===== config.mk =====
export PLATFORM = asap7
export DESIGN_NAME = ahb_write_buffer_flat
export DESIGN_NICKNAME = d
export VERILOG_FILES = /design/src/rtl/ahb_write_buffer_if.sv /design/src/rtl/ahb_write_buffer.sv /design/src/flat_wrapper.sv
export SDC_FILE = /design/constraint.sdc
export NUM_CORES = 1
export LEC_CHECK = 0
export BUFFER_PORTS_ARGS = -buffer_cell BUFx2_ASAP7_75t_R
export CORE_UTILIZATION = 32
export CORNER = BC
export CTS_CLUSTER_DIAMETER = 5
export DETAILED_ROUTE_END_ITERATION = 8
export GPL_TIMING_DRIVEN = 0
export PLACE_DENSITY = 0.54
export SLEW_MARGIN = 10
export SYNTH_ARGS = -nofsm -noshare
export SYNTH_HDL_FRONTEND = slang
export SYNTH_SLANG_ARGS = --single-unit

===== constraint.sdc =====
# times in ps, capacitances in fF
create_clock -name clk -period 340 [get_ports clk]
set_input_delay 34 -clock clk [delete_from_list [all_inputs] [get_ports clk]]
set_output_delay 34 -clock clk [all_outputs]
set_load 0.5 [all_outputs]

===== src/rtl/ahb_write_buffer_if.sv =====
// AHB-lite slave port plus consumer handshake for ahb_write_buffer; all bus-side signals in one bundle.
// slave = buffer side, master = bus/consumer driver side.
interface ahb_write_buffer_if #(
    parameter int DWIDTH = 32
);
    logic              HSEL;
    logic [31:0]       HADDR;
    logic [1:0]        HTRANS;
    logic              HWRITE;
    logic [2:0]        HSIZE;
    logic              HREADY;
    logic [31:0]       HWDATA;
    logic              HREADYOUT;
    logic              HRESP;
    logic [31:0]       HRDATA;
    logic [DWIDTH-1:0] YDATA;
    logic              YREQ;
    logic              YACK;
    logic              YPARITY;
    logic              full;
    logic              empty;

    modport slave (
        input  HSEL, HADDR, HTRANS, HWRITE, HSIZE, HREADY, HWDATA, YACK,
        output HREADYOUT, HRESP, HRDATA, YDATA, YREQ, YPARITY, full, empty
    );

    modport master (
        output HSEL, HADDR, HTRANS, HWRITE, HSIZE, HREADY, HWDATA, YACK,
        input  HREADYOUT, HRESP, HRDATA, YDATA, YREQ, YPARITY, full, empty
    );
endinterface


===== src/rtl/ahb_write_buffer.sv =====
// AHB write FIFO drained by a REQ/ACK consumer; pushes land in the data phase, head visible 1 cycle after push.
// Writes to 0x0 stall (HREADYOUT=0) only while full with no same-cycle pop; WBUF_PARITY_EN adds per-entry parity.
module ahb_write_buffer #(
    parameter int DWIDTH = 32,
    parameter int AWIDTH = 4
) (
    input  logic clk,
    input  logic HRESETn,
    ahb_write_buffer_if.slave bus
);
    localparam int DEPTH = 1 << AWIDTH;
    localparam int OW    = AWIDTH + 1;

    typedef enum logic [1:0] {
        ST_IDLE    = 2'd0,
        ST_REQ     = 2'd1,
        ST_RELEASE = 2'd2
    } state_t;

    logic [DWIDTH-1:0] r_mem [DEPTH];
    logic [AWIDTH-1:0] r_wr_ptr;
    logic [AWIDTH-1:0] r_rd_ptr;
    logic [OW-1:0]     r_occ;
    logic              r_dp_vld;
    logic              r_dp_write;
    logic [1:0]        r_dp_off;
    logic [15:0]       r_cycle_cnt;
    logic [15:0]       r_full_cnt;
    state_t            r_state;
    state_t            w_state_nxt;

    logic              w_full;
    logic              w_empty;
    logic              w_ap_vld;
    logic              w_wr0;
    logic              w_stall;
    logic              w_push;
    logic              w_pop;
    logic              w_clr;
    logic              w_yreq;
    logic              w_ypar;
    logic              w_pc25;
    logic              w_pc50;
    logic              w_pc75;
    logic [7:0]        w_occ8;
    logic [15:0]       w_perr_cnt;
    logic [DWIDTH-1:0] w_head;
    logic [31:0]       w_rdata;
    logic              w_unused;

    assign w_unused = ^{bus.HSIZE, bus.HADDR[31:4], bus.HADDR[1:0], bus.HWDATA};

    assign w_full   = (r_occ == OW'(DEPTH));
    assign w_empty  = (r_occ == '0);
    assign w_ap_vld = bus.HSEL & bus.HREADY & bus.HTRANS[1];

    // A pop in the same cycle frees the slot a stalled push is waiting for.
    assign w_pop   = (r_state == ST_REQ) & bus.YACK & ~w_empty;
    assign w_wr0   = r_dp_vld & r_dp_write & (r_dp_off == 2'd0);
    assign w_stall = w_wr0 & w_full & ~w_pop;
    assign w_push  = w_wr0 & ~w_stall;
    assign w_clr   = r_dp_vld & r_dp_write & (r_dp_off == 2'd1);

    assign w_pc25 = (r_occ >= OW'(DEPTH / 4));
    assign w_pc50 = (r_occ >= OW'(DEPTH / 2));
    assign w_pc75 = (r_occ >= OW'((3 * DEPTH) / 4));
    assign w_occ8 = 8'(r_occ);
    assign w_head = r_mem[r_rd_ptr];

    // Address-phase capture; held while the bus is stalled.
    always_ff @(posedge clk or negedge HRESETn) begin
        if (!HRESETn) begin
            r_dp_vld   <= 1'b0;
            r_dp_write <= 1'b0;
            r_dp_off   <= 2'd0;
        end else if (bus.HREADY) begin
            r_dp_vld   <= w_ap_vld;
            r_dp_write <= bus.HWRITE;
            r_dp_off   <= bus.HADDR[3:2];
        end
    end

    always_ff @(posedge clk or negedge HRESETn) begin
        if (!HRESETn) begin
            r_wr_ptr <= '0;
            r_rd_ptr <= '0;
            r_occ    <= '0;
        end else begin
            if (w_push) r_wr_ptr <= r_wr_ptr + 1'b1;
            if (w_pop)  r_rd_ptr <= r_rd_ptr + 1'b1;
            case ({w_push, w_pop})
                2'b10:   r_occ <= r_occ + 1'b1;
                2'b01:   r_occ <= r_occ - 1'b1;
                default: r_occ <= r_occ;
            endcase
        end
    end

    always_ff @(posedge clk) begin
        if (w_push) r_mem[r_wr_ptr] <= bus.HWDATA[DWIDTH-1:0];
    end

`ifdef WBUF_PARITY_EN
    logic        r_par [DEPTH];
    logic [15:0] r_perr_cnt;

    always_ff @(posedge clk) begin
        if (w_push) r_par[r_wr_ptr] <= ^bus.HWDATA[DWIDTH-1:0];
    end

    assign w_ypar = w_yreq & (^w_head ^ r_par[r_rd_ptr]);

    always_ff @(posedge clk or negedge HRESETn) begin
        if (!HRESETn) begin
            r_perr_cnt <= '0;
        end else if (w_clr) begin
            r_perr_cnt <= '0;
        end else if (w_pop && w_ypar && r_perr_cnt != 16'hFFFF) begin
            r_perr_cnt <= r_perr_cnt + 16'd1;
        end
    end

    assign w_perr_cnt = r_perr_cnt;
`else
    assign w_ypar     = 1'b0;
    assign w_perr_cnt = 16'd0;
`endif

    always_ff @(posedge clk or negedge HRESETn) begin
        if (!HRESETn) begin
            r_cycle_cnt <= '0;
            r_full_cnt  <= '0;
        end else if (w_clr) begin
            r_cycle_cnt <= '0;
            r_full_cnt  <= '0;
        end else begin
            if (r_cycle_cnt != 16'hFFFF)          r_cycle_cnt <= r_cycle_cnt + 16'd1;
            if (w_full && r_full_cnt != 16'hFFFF) r_full_cnt  <= r_full_cnt + 16'd1;
        end
    end

    always_ff @(posedge clk or negedge HRESETn) begin
        if (!HRESETn) r_state <= ST_IDLE;
        else          r_state <= w_state_nxt;
    end

    // YACK only matters in REQ; RELEASE waits for it to drop so one ACK pulse never pops twice.
    always_comb begin
        w_state_nxt = r_state;
        w_yreq      = 1'b0;
        case (r_state)
            ST_IDLE: begin
                if (!w_empty) w_state_nxt = ST_REQ;
            end
            ST_REQ: begin
                w_yreq = 1'b1;
                if (bus.YACK) w_state_nxt = ST_RELEASE;
            end
            ST_RELEASE: begin
                if (!bus.YACK) w_state_nxt = ST_IDLE;
            end
            default: w_state_nxt = ST_IDLE;
        endcase
    end

    always_comb begin
        w_rdata = 32'd0;
        if (r_dp_vld && !r_dp_write) begin
            case (r_dp_off)
                2'd0:    w_rdata = {w_perr_cnt, 5'b0, w_pc75, w_pc50, w_pc25, w_occ8};
                2'd1:    w_rdata = {r_cycle_cnt, r_full_cnt};
                default: w_rdata = 32'd0;
            endcase
        end
    end

    assign bus.HREADYOUT = ~w_stall;
    assign bus.HRESP     = 1'b0;
    assign bus.HRDATA    = w_rdata;
    assign bus.YDATA     = w_head;
    assign bus.YREQ      = w_yreq;
    assign bus.YPARITY   = w_ypar;
    assign bus.full      = w_full;
    assign bus.empty     = w_empty;
endmodule


===== src/flat_wrapper.sv =====
// flat-port wrapper written by rule: the top's interface ports become plain ports
module ahb_write_buffer_flat 
#(
    parameter int DWIDTH = 32,
    parameter int AWIDTH = 4
)
  (clk, HRESETn, bus_HSEL, bus_HADDR, bus_HTRANS, bus_HWRITE, bus_HSIZE, bus_HREADY, bus_HWDATA, bus_YACK, bus_HREADYOUT, bus_HRESP, bus_HRDATA, bus_YDATA, bus_YREQ, bus_YPARITY, bus_full, bus_empty);
  ahb_write_buffer_if #(.DWIDTH(DWIDTH)) bus_i ();
  input  logic clk;
  input  logic HRESETn;
  input wire logic [$bits(bus_i.HSEL)-1:0] bus_HSEL;
  input wire logic [$bits(bus_i.HADDR)-1:0] bus_HADDR;
  input wire logic [$bits(bus_i.HTRANS)-1:0] bus_HTRANS;
  input wire logic [$bits(bus_i.HWRITE)-1:0] bus_HWRITE;
  input wire logic [$bits(bus_i.HSIZE)-1:0] bus_HSIZE;
  input wire logic [$bits(bus_i.HREADY)-1:0] bus_HREADY;
  input wire logic [$bits(bus_i.HWDATA)-1:0] bus_HWDATA;
  input wire logic [$bits(bus_i.YACK)-1:0] bus_YACK;
  output wire logic [$bits(bus_i.HREADYOUT)-1:0] bus_HREADYOUT;
  output wire logic [$bits(bus_i.HRESP)-1:0] bus_HRESP;
  output wire logic [$bits(bus_i.HRDATA)-1:0] bus_HRDATA;
  output wire logic [$bits(bus_i.YDATA)-1:0] bus_YDATA;
  output wire logic [$bits(bus_i.YREQ)-1:0] bus_YREQ;
  output wire logic [$bits(bus_i.YPARITY)-1:0] bus_YPARITY;
  output wire logic [$bits(bus_i.full)-1:0] bus_full;
  output wire logic [$bits(bus_i.empty)-1:0] bus_empty;
  assign bus_i.HSEL = bus_HSEL;
  assign bus_i.HADDR = bus_HADDR;
  assign bus_i.HTRANS = bus_HTRANS;
  assign bus_i.HWRITE = bus_HWRITE;
  assign bus_i.HSIZE = bus_HSIZE;
  assign bus_i.HREADY = bus_HREADY;
  assign bus_i.HWDATA = bus_HWDATA;
  assign bus_i.YACK = bus_YACK;
  assign bus_HREADYOUT = bus_i.HREADYOUT;
  assign bus_HRESP = bus_i.HRESP;
  assign bus_HRDATA = bus_i.HRDATA;
  assign bus_YDATA = bus_i.YDATA;
  assign bus_YREQ = bus_i.YREQ;
  assign bus_YPARITY = bus_i.YPARITY;
  assign bus_full = bus_i.full;
  assign bus_empty = bus_i.empty;
  ahb_write_buffer #(.DWIDTH(DWIDTH), .AWIDTH(AWIDTH)) u_core (.clk(clk), .HRESETn(HRESETn), .bus(bus_i));
endmodule

==> results of run 1 <==
[flip-flops by register name, summed over array words and instances, names as in the netlist]
name and flops:
u_core.r_mem 512, u_core.r_cycle_cnt 16, u_core.r_full_cnt 16, u_core.r_occ 5, u_core.r_rd_ptr 4, u_core.r_wr_ptr 4, u_core.r_dp_off 2, u_core.r_state 2
u_core.r_dp_vld 1, u_core.r_dp_write 1
[worst min-delay path: cells and delay by family]
family	cells	cell delay, ps
AOI/OAI and AO/OA	1	18
buffers and inverters	3	48
[power groups by stage]
stage	Combinational (µW)	Clock, µW	Sequential (µW)
after floorplan	3780	0	3790
after global placement	4940	0	3830
after detailed placement	4950	0	3830
after CTS	5270	5210	3780
after global routing	5510	5330	3800
final	5360	5200	3780
[timing repair]
action / in CTS / in global routing
pin swaps: 7 / 1
hold buffers: 149 / 0
setup endpoints to repair: 32 / 30
hold endpoints to repair: 509 / 0
cloned: 4 / 0
setup buffers: 2 / 0
gates resized for setup: 155 / 16
[cell type report]
class | instances | area [µm²]
clock buffer | 149 | 42.4
multi-input combinational | 2005 | 194
sequential | 563 | 169
inverter | 265 | 11.7
clock inverter | 37 | 5.47
buffer | 275 | 31.1
fill | 6154 | 757
timing repair buffer | 263 | 19.4
tie | 53 | 2.32
tap | 326 | 9.51
[placed cells by master (no fill, tap or decap), types with 3 or more instances in the layout]
| master | Yosys | layout |
|---|---|---|
| NOR2x1 | 247 | 247 |
| OAI21x1 | 45 | 45 |
| INVx5 | 0 | 8 |
| NAND2x1 | 512 | 512 |
| XOR2x2 | 3 | 3 |
| AO211x2 | 9 | 9 |
| XNOR2x2 | 13 | 13 |
| OA21x2 | 328 | 328 |
| BUFx12f | 13 | 20 |
| AND3x1 | 51 | 51 |
| OAI22x1 | 6 | 6 |
| BUFx4f | 4 | 38 |
| CKINVDCx12 | 0 | 3 |
| DFFASRHQNx1 | 51 | 51 |
| INVx2 | 2 | 3 |
| AND2x2 | 32 | 32 |
| DFFHQNx1 | 512 | 512 |
| TIEHIx1 | 1 | 51 |
| AOI21x1 | 9 | 9 |
| OA211x2 | 242 | 242 |
| OR3x2 | 3 | 3 |
| AO21x1 | 320 | 317 |
| OR5x1 | 6 | 6 |
| BUFx24 | 0 | 10 |
| BUFx6f | 51 | 73 |
| BUFx16f | 0 | 91 |
| OR4x1 | 14 | 14 |
| BUFx8 | 0 | 9 |
| OR3x1 | 80 | 80 |
| BUFx3 | 39 | 76 |
| INVx3 | 0 | 19 |
| INVx6 | 0 | 3 |
| AO21x2 | 22 | 25 |
| AOI211x1 | 3 | 3 |
| BUFx12 | 0 | 24 |
| INVx1 | 262 | 261 |
| AND4x1 | 16 | 16 |
| OR2x2 | 30 | 30 |
| BUFx2 | 167 | 346 |
[cells by family (layout without fill, tap and decap cells)]
group           count (synthesis)  count (layout)  share of synthesized area
other cells                     2              53                   0.000218
fa+ha+maj                       2               2                    0.00102
flops                         563             563                      0.420
buf+inv                       540             989                     0.0963
simple gates                 1000            1000                      0.221
compound gates                986             986                      0.254
xor+xnor                       17              17                    0.00683
[worst paths after layout]
path | slack [ps] | cells after the start | end
min in group asynchronous | 7 | 5 | u_core.r_full_cnt[0]
max | -4 | 8 | bus_YDATA[22]
max reg2reg | 38 | 10 | u_core.r_occ[3]
min reg2reg | 45 | 2 | u_core.r_mem[6][11]
max in group asynchronous | 296 | 5 | u_core.r_full_cnt[11]
min | 6 | 4 | u_core.r_mem[1][2]
[through the flow]
stage | instances | hold WS, ps | total power (µW)
finish | 3936 | 6.08 | 14300
global route | 3936 | 3.61 | 14600
CTS | 3936 | 0.474 | 14300
detailed placement | 3595 | 43.6 | 8770
global placement | 3595 | 43.5 | 8770
floorplan | 3161 | 17.1 | 7570
[metal layers]
| metal | share of wire | GRT usage |
|---|---|---|
| M4 | 0.11 | 0.0396 |
| M7 | 0 | 0 |
| M5 | 0.026 | 0.0242 |
| M3 | 0.45 | 0.216 |
| M6 | 0.00044 | 0 |
| M2 | 0.41 | 0.275 |
==> metrics.md, run 1 <==
| Metric | Value |
|---|---|
| Critical Path AT | 310 ps |
| Synth top cells by count | DFFHQNx1 (512), NAND2x1 (512), OA21x2 (328) |
| Max VDD drop | 8940 µV |
| Post-synth ARST share | 0.0906 |
| Final period util | 1.01 |
| Hold path start | bus_HWDATA[2] |
| Post-detailed-placement half-perimeter wirelength | 9.10 mm |
| Util after Layout | 0.390 |
| # H-tree levels | 3 |
| CTS tree | done |
| Sequential share of power | 0.263 |
| Remaining DRCs | 0 |
| First-pass GRT wire length | 18.4 mm |
| Crit-path cells | BUFx6f -> BUFx12f -> BUFx12f -> BUFx12f -> OA211x2 -> OA211x2 -> AO21x2 -> BUFx3 |
| Hold Crit Class | input pin to flop |
| Vias in the first global route | 26500 |
| Port bufs | 108 |
| Critical path's slowest cell | DFFASRHQNx1 |
| Largest net degree at the start of global routing | 31 |
| Sw power | 4660 µW |
| Final WL | 13.6 mm |
| Internal | 9680 µW |
| DRT antenna net count | 0 |
| Nets | 3603 |
| Distinct cell type count after synthesis | 45 |
| Synth warn | 1 |
| Post-Place Worst Slack | 28.3 ps |
| M4 wire len | 1.48 mm |
| Crit Path Category | flop to primary output |
| Slowest stage delay, CP | 48 ps |
| Worst slew pin tran | 108 ps |
| Die Height | 37.4 µm |
| MaxCap Viol Count | 0 |
| IO Pins | 145 |
| Max Transition Viols Final | 0 |
| First DRT Iteration DRCs | 538 |
| CP startpoint kind | flop |
| Clock share of power | 0.363 |
| Critical path startpoint | u_core.r_rd_ptr[0] |
| Min cycle time layout | 344 ps |
| Worst-path clk slew | 8 ps |
| # rows | 130 |
| Relative slew margins | 0.664 |
| Violations in the final reports | negative setup slack |
| Fin Setup TNS | -8.27 ps |
| Final Hold Fails | 0 |
| Fin area | 485 µm² |
| Layout cell share with drive strength beyond 1 | 0.393 |
| Clock Latency Late Sink | 84 ps |
| Routability Congestion | 0.599 |
| Core Region | 1240 µm² |
| Top cell by count, worst path | BUFx12f |
| Vias | 31200 |
| Die W | 37.4 µm |
| Via density | 7.93 |
| Final Skew | 10.4 ps |
| Routed M3 length | 6.17 mm |
| Final WS setup | -3.84 ps |
| Crit path buf inv count | 5 |
| WL per Instance | 3.45 µm |
| Drt first pass iters | 4 |
| Pwr Density | 29600 nW/µm² |
| Worst path top cell family by delay | buffers and inverters |
| Post-synth top area share | 0.372 |
| Synthesized area per cell | 0.129 µm² |
| Max Fclk | 2910 MHz |
| Gate power share | 0.374 |
| Antenna diodes | 0 |
| Die area | 1400 µm² |
| Starting Density | 0.323 |
| Clock sinks | 563 |
| # setup viols final | 6 |
| Remaining Overflow, GRT | 0 |
| Synth Cell Area | 401 µm² |
| Top post-synthesis cells by area | DFFHQNx1 (37%), NAND2x1 (11%), OA21x2 (8.3%), OA211x2 (7.0%), AO21x1 (7.0%) |
| Cell leakage power | 0.322 µW |
| Seq/Total Area, Yosys | 0.420 |
| Worst setup EP type | primary output |
| Placed inst area | 421 µm² |
| Area delta synth->final | 20.7% |
| Clock Path Buffers | 3 |
| M2 WL | 5.58 mm |
| Register bit total from synthesis | 563 |
| CTS buffer count | 100 |
| CTS root buf | BUFx8 |
| Total GRT Usage | 0.113 |
| Top_reg_cell synth | DFFHQNx1 |
| Cell count after synthesis | 3110 |
| Outcome | complete, but fails checks |
| Reg2reg start | u_core.r_occ[1] |
| Switching Share | 0.325 |
| Worst-path maximum fanout | 6 |
| RSZ-0062 raised after global routing | true |
| Data required time at the worst endpoint | 306 ps |
| Post-synth top area cell | DFFHQNx1 |
Note: power is estimated with default switching activity, not from simulation.
==> inputs of run 2 (changes only) <==
--- a/config.mk
+++ b/config.mk
@@ -6,12 +6,14 @@
 export NUM_CORES = 1
 export LEC_CHECK = 0
 export BUFFER_PORTS_ARGS = -buffer_cell BUFx2_ASAP7_75t_R
-export CORE_UTILIZATION = 32
+export CORE_ASPECT_RATIO = 1.75
+export CORE_UTILIZATION = 43
 export CORNER = BC
 export CTS_CLUSTER_DIAMETER = 5
 export DETAILED_ROUTE_END_ITERATION = 8
 export GPL_TIMING_DRIVEN = 0
-export PLACE_DENSITY = 0.54
+export PLACE_DENSITY = 0.66
+export SKIP_LAST_GASP = 1
 export SLEW_MARGIN = 10
 export SYNTH_ARGS = -nofsm -noshare
 export SYNTH_HDL_FRONTEND = slang
==> run 2 against run 1 <==
The run now ends clean. Combinational power shrank 1%. Count of clock-buffer cells in the layout fell by 78. Critical endpoint is now bus_YDATA[25]. Highest routed layer is now M7. Critical path depth unchanged. Clock skew shrank 0.70 ps.
==> metrics.md, run 2 (synthesis gave the netlist of run 1 again) <==
| Metric | Value |
|---|---|
| CTS buffer count | 56 |
| CTS root buf | BUFx8 |
| Data required time at the worst endpoint | 306 ps |
| Total power | 12200 µW |
| CTS tree | done |
| Routability Congestion | 0.649 |
| Hold Crit Class | input pin to flop |
| Critical Path AT | 304 ps |
| # H-tree levels | 2 |
| MaxCap Viol Count | 0 |
| Final Hold Fails | 0 |
| DRT antenna net count | 0 |
| Max Transition Viols Final | 0 |
| Die Height | 42.4 µm |
| Crit-path cells | BUFx3 -> BUFx2 -> BUFx3 -> OA211x2 -> AO21x1 -> AO21x1 -> AO21x2 -> BUFx2 |
| Max VDD drop | 9930 µV |
| Final period util | 0.995 |
| Worst-path clk slew | 18 ps |
| CP startpoint kind | flop |
| WL per Instance | 3.48 µm |
| # rows | 149 |
| Worst setup EP type | primary output |
| Die W | 25.1 µm |
| Slowest stage delay, CP | 39 ps |
| Clock Latency Late Sink | 82 ps |
| Final Non-Filler Cells | 3822 |
| Most frequent cells in the layout | NAND2x1 (512), DFFHQNx1 (512), BUFx2 (346), OA21x2 (328), AO21x1 (318) |
| Vias | 30900 |
| Via density | 8.08 |
| Total GRT Usage | 0.146 |
| # setup viols final | 0 |
| Cell leakage power | 0.300 µW |
| Area delta synth->final | 15.7% |
| Relative slew margins | 0.531 |
| Hold path start | bus_HWDATA[6] |
| First-pass GRT wire length | 18.2 mm |
| RSZ-0062 raised after global routing | true |
| Outcome | completed |
| Final Skew | 9.66 ps |
| Biggest regs | u_core.r_mem (512), u_core.r_cycle_cnt (16), u_core.r_full_cnt (16) |
| Crit path buf inv count | 4 |
| Endpoint, Worst Hold | u_core.r_mem[5][6] |
| Reg2Reg Setup Slack | 35 ps |
| Remaining DRCs | 0 |
| Min cycle time layout | 338 ps |
| Starting Density | 0.433 |
| Worst slew pin tran | 150 ps |
| R2R cell count | 10 |
| Hold path depth | 4 |
| Nets | 3553 |
| Pwr Density | 26200 nW/µm² |
| Vias in the first global route | 26600 |
| Placed Cells incl. Taps | 3567 |
| Remaining Overflow, GRT | 0 |
| Core Region | 928 µm² |
| Layout cell share with drive strength beyond 1 | 0.378 |
| Critical path's slowest cell | DFFASRHQNx1 |
| Reg2reg start | u_core.r_occ[0] |
| Post-detailed-placement half-perimeter wirelength | 9.40 mm |
| Antenna diodes | 0 |
| Worst path top cell family by delay | buffers and inverters |
| Fill count | 4760 |
| Crit Path Category | flop to primary output |
| Clock sinks | 563 |
| Die area | 1060 µm² |
| Max Fclk | 2960 MHz |
| FF-to-FF End | u_core.r_occ[3] |
| Port bufs | 108 |
| IO Pins | 145 |
| Final WL | 13.3 mm |
| Clock Path Buffers | 3 |
| Worst-path maximum fanout | 10 |
| Max FFs per register | 512 |
| Drt first pass iters | 6 |
| Largest net degree at the start of global routing | 37 |
| Largest register by flop count | u_core.r_mem |
| First DRT Iteration DRCs | 584 |
==> run 2: layout make-up <==
class                           count  area, µm²  share of cell area
Timing Repair Buffer              257       18.9              0.0408
Sequential cell                   563        169               0.363
Clock buffer                       71       20.2              0.0434
Inverter                          265       11.7              0.0252
Clock inverter                     35       8.56              0.0184
Tap cell                          298       8.69              0.0187
Buffer                            275       31.5              0.0678
Tie cell                           53       2.32             0.00499
Multi-Input combinational cell   2005        194               0.418
==> run 2: metal layers <==
| metal | up-vias | GRT usage | routed length [µm] |
|---|---|---|---|
| M7 | - | 0.00150 | 38 |
| M6 | 10 | 0.0000580 | 4 |
| M5 | 12 | 0.0514 | 711 |
| M4 | 353 | 0.0325 | 1290 |
| M3 | 2170 | 0.336 | 7100 |
| M2 | 17300 | 0.282 | 4160 |
| M1 | 11000 | - | - |
==> run 2: worst max-delay path by stage <==
stage,startpoint,endpoint,depth (start not counted)
after floorplan,u_core.r_occ[3],u_core.r_occ[3],11
after detailed placement,u_core.r_occ[0],u_core.r_occ[3],10
after CTS,u_core.r_rd_ptr[0],bus_YDATA[28],8
after global placement,u_core.r_occ[0],u_core.r_occ[3],10
after global routing,u_core.r_rd_ptr[0],bus_YDATA[28],9
final,u_core.r_rd_ptr[1],bus_YDATA[25],8
==> run 2: tightest hold or removal path: cells and delay by family <==
kind | cells | cell delay (ps)
AO/OA/AOI/OAI | 1 | 18
buffers and inverters | 3 | 45
==> run 2: report_power, final <==
| group | switching [µW] | internal, µW |
|---|---|---|
| registers | 443 | 3320 |
| clock network | 1310 | 1790 |
| logic | 2600 | 2710 |
| total | 4350 | 7820 |
==> run 2: stage by stage <==
| step | setup WS [ps] | utilization | setup TNS, ps | hold slack, ps | cell area (µm²) |
|---|---|---|---|---|---|
| global placement | 42.8 | 0.453 | 0 | 43.8 | 420 |
| global route | -3.96 | 0.501 | -34.9 | 0.804 | 464 |
| finish | 1.68 | 0.501 | 0 | 3.54 | 464 |
| floorplan | 60.4 | - | 0 | 17.1 | 404 |
| detailed placement | 41.6 | 0.453 | 0 | 43.6 | 420 |
| CTS | -3.59 | 0.498 | -9.22 | 0.0388 | 462 |
==> run 2: what timing repair did <==
action                                 CTS  global route
setup buffers                            2             1
endpoints found under the hold margin  353             0
gates cloned                             1             3
pin swaps                                0             1
hold buffers                           142             0
setup endpoints to repair               32            28
gates resized for setup                116            53
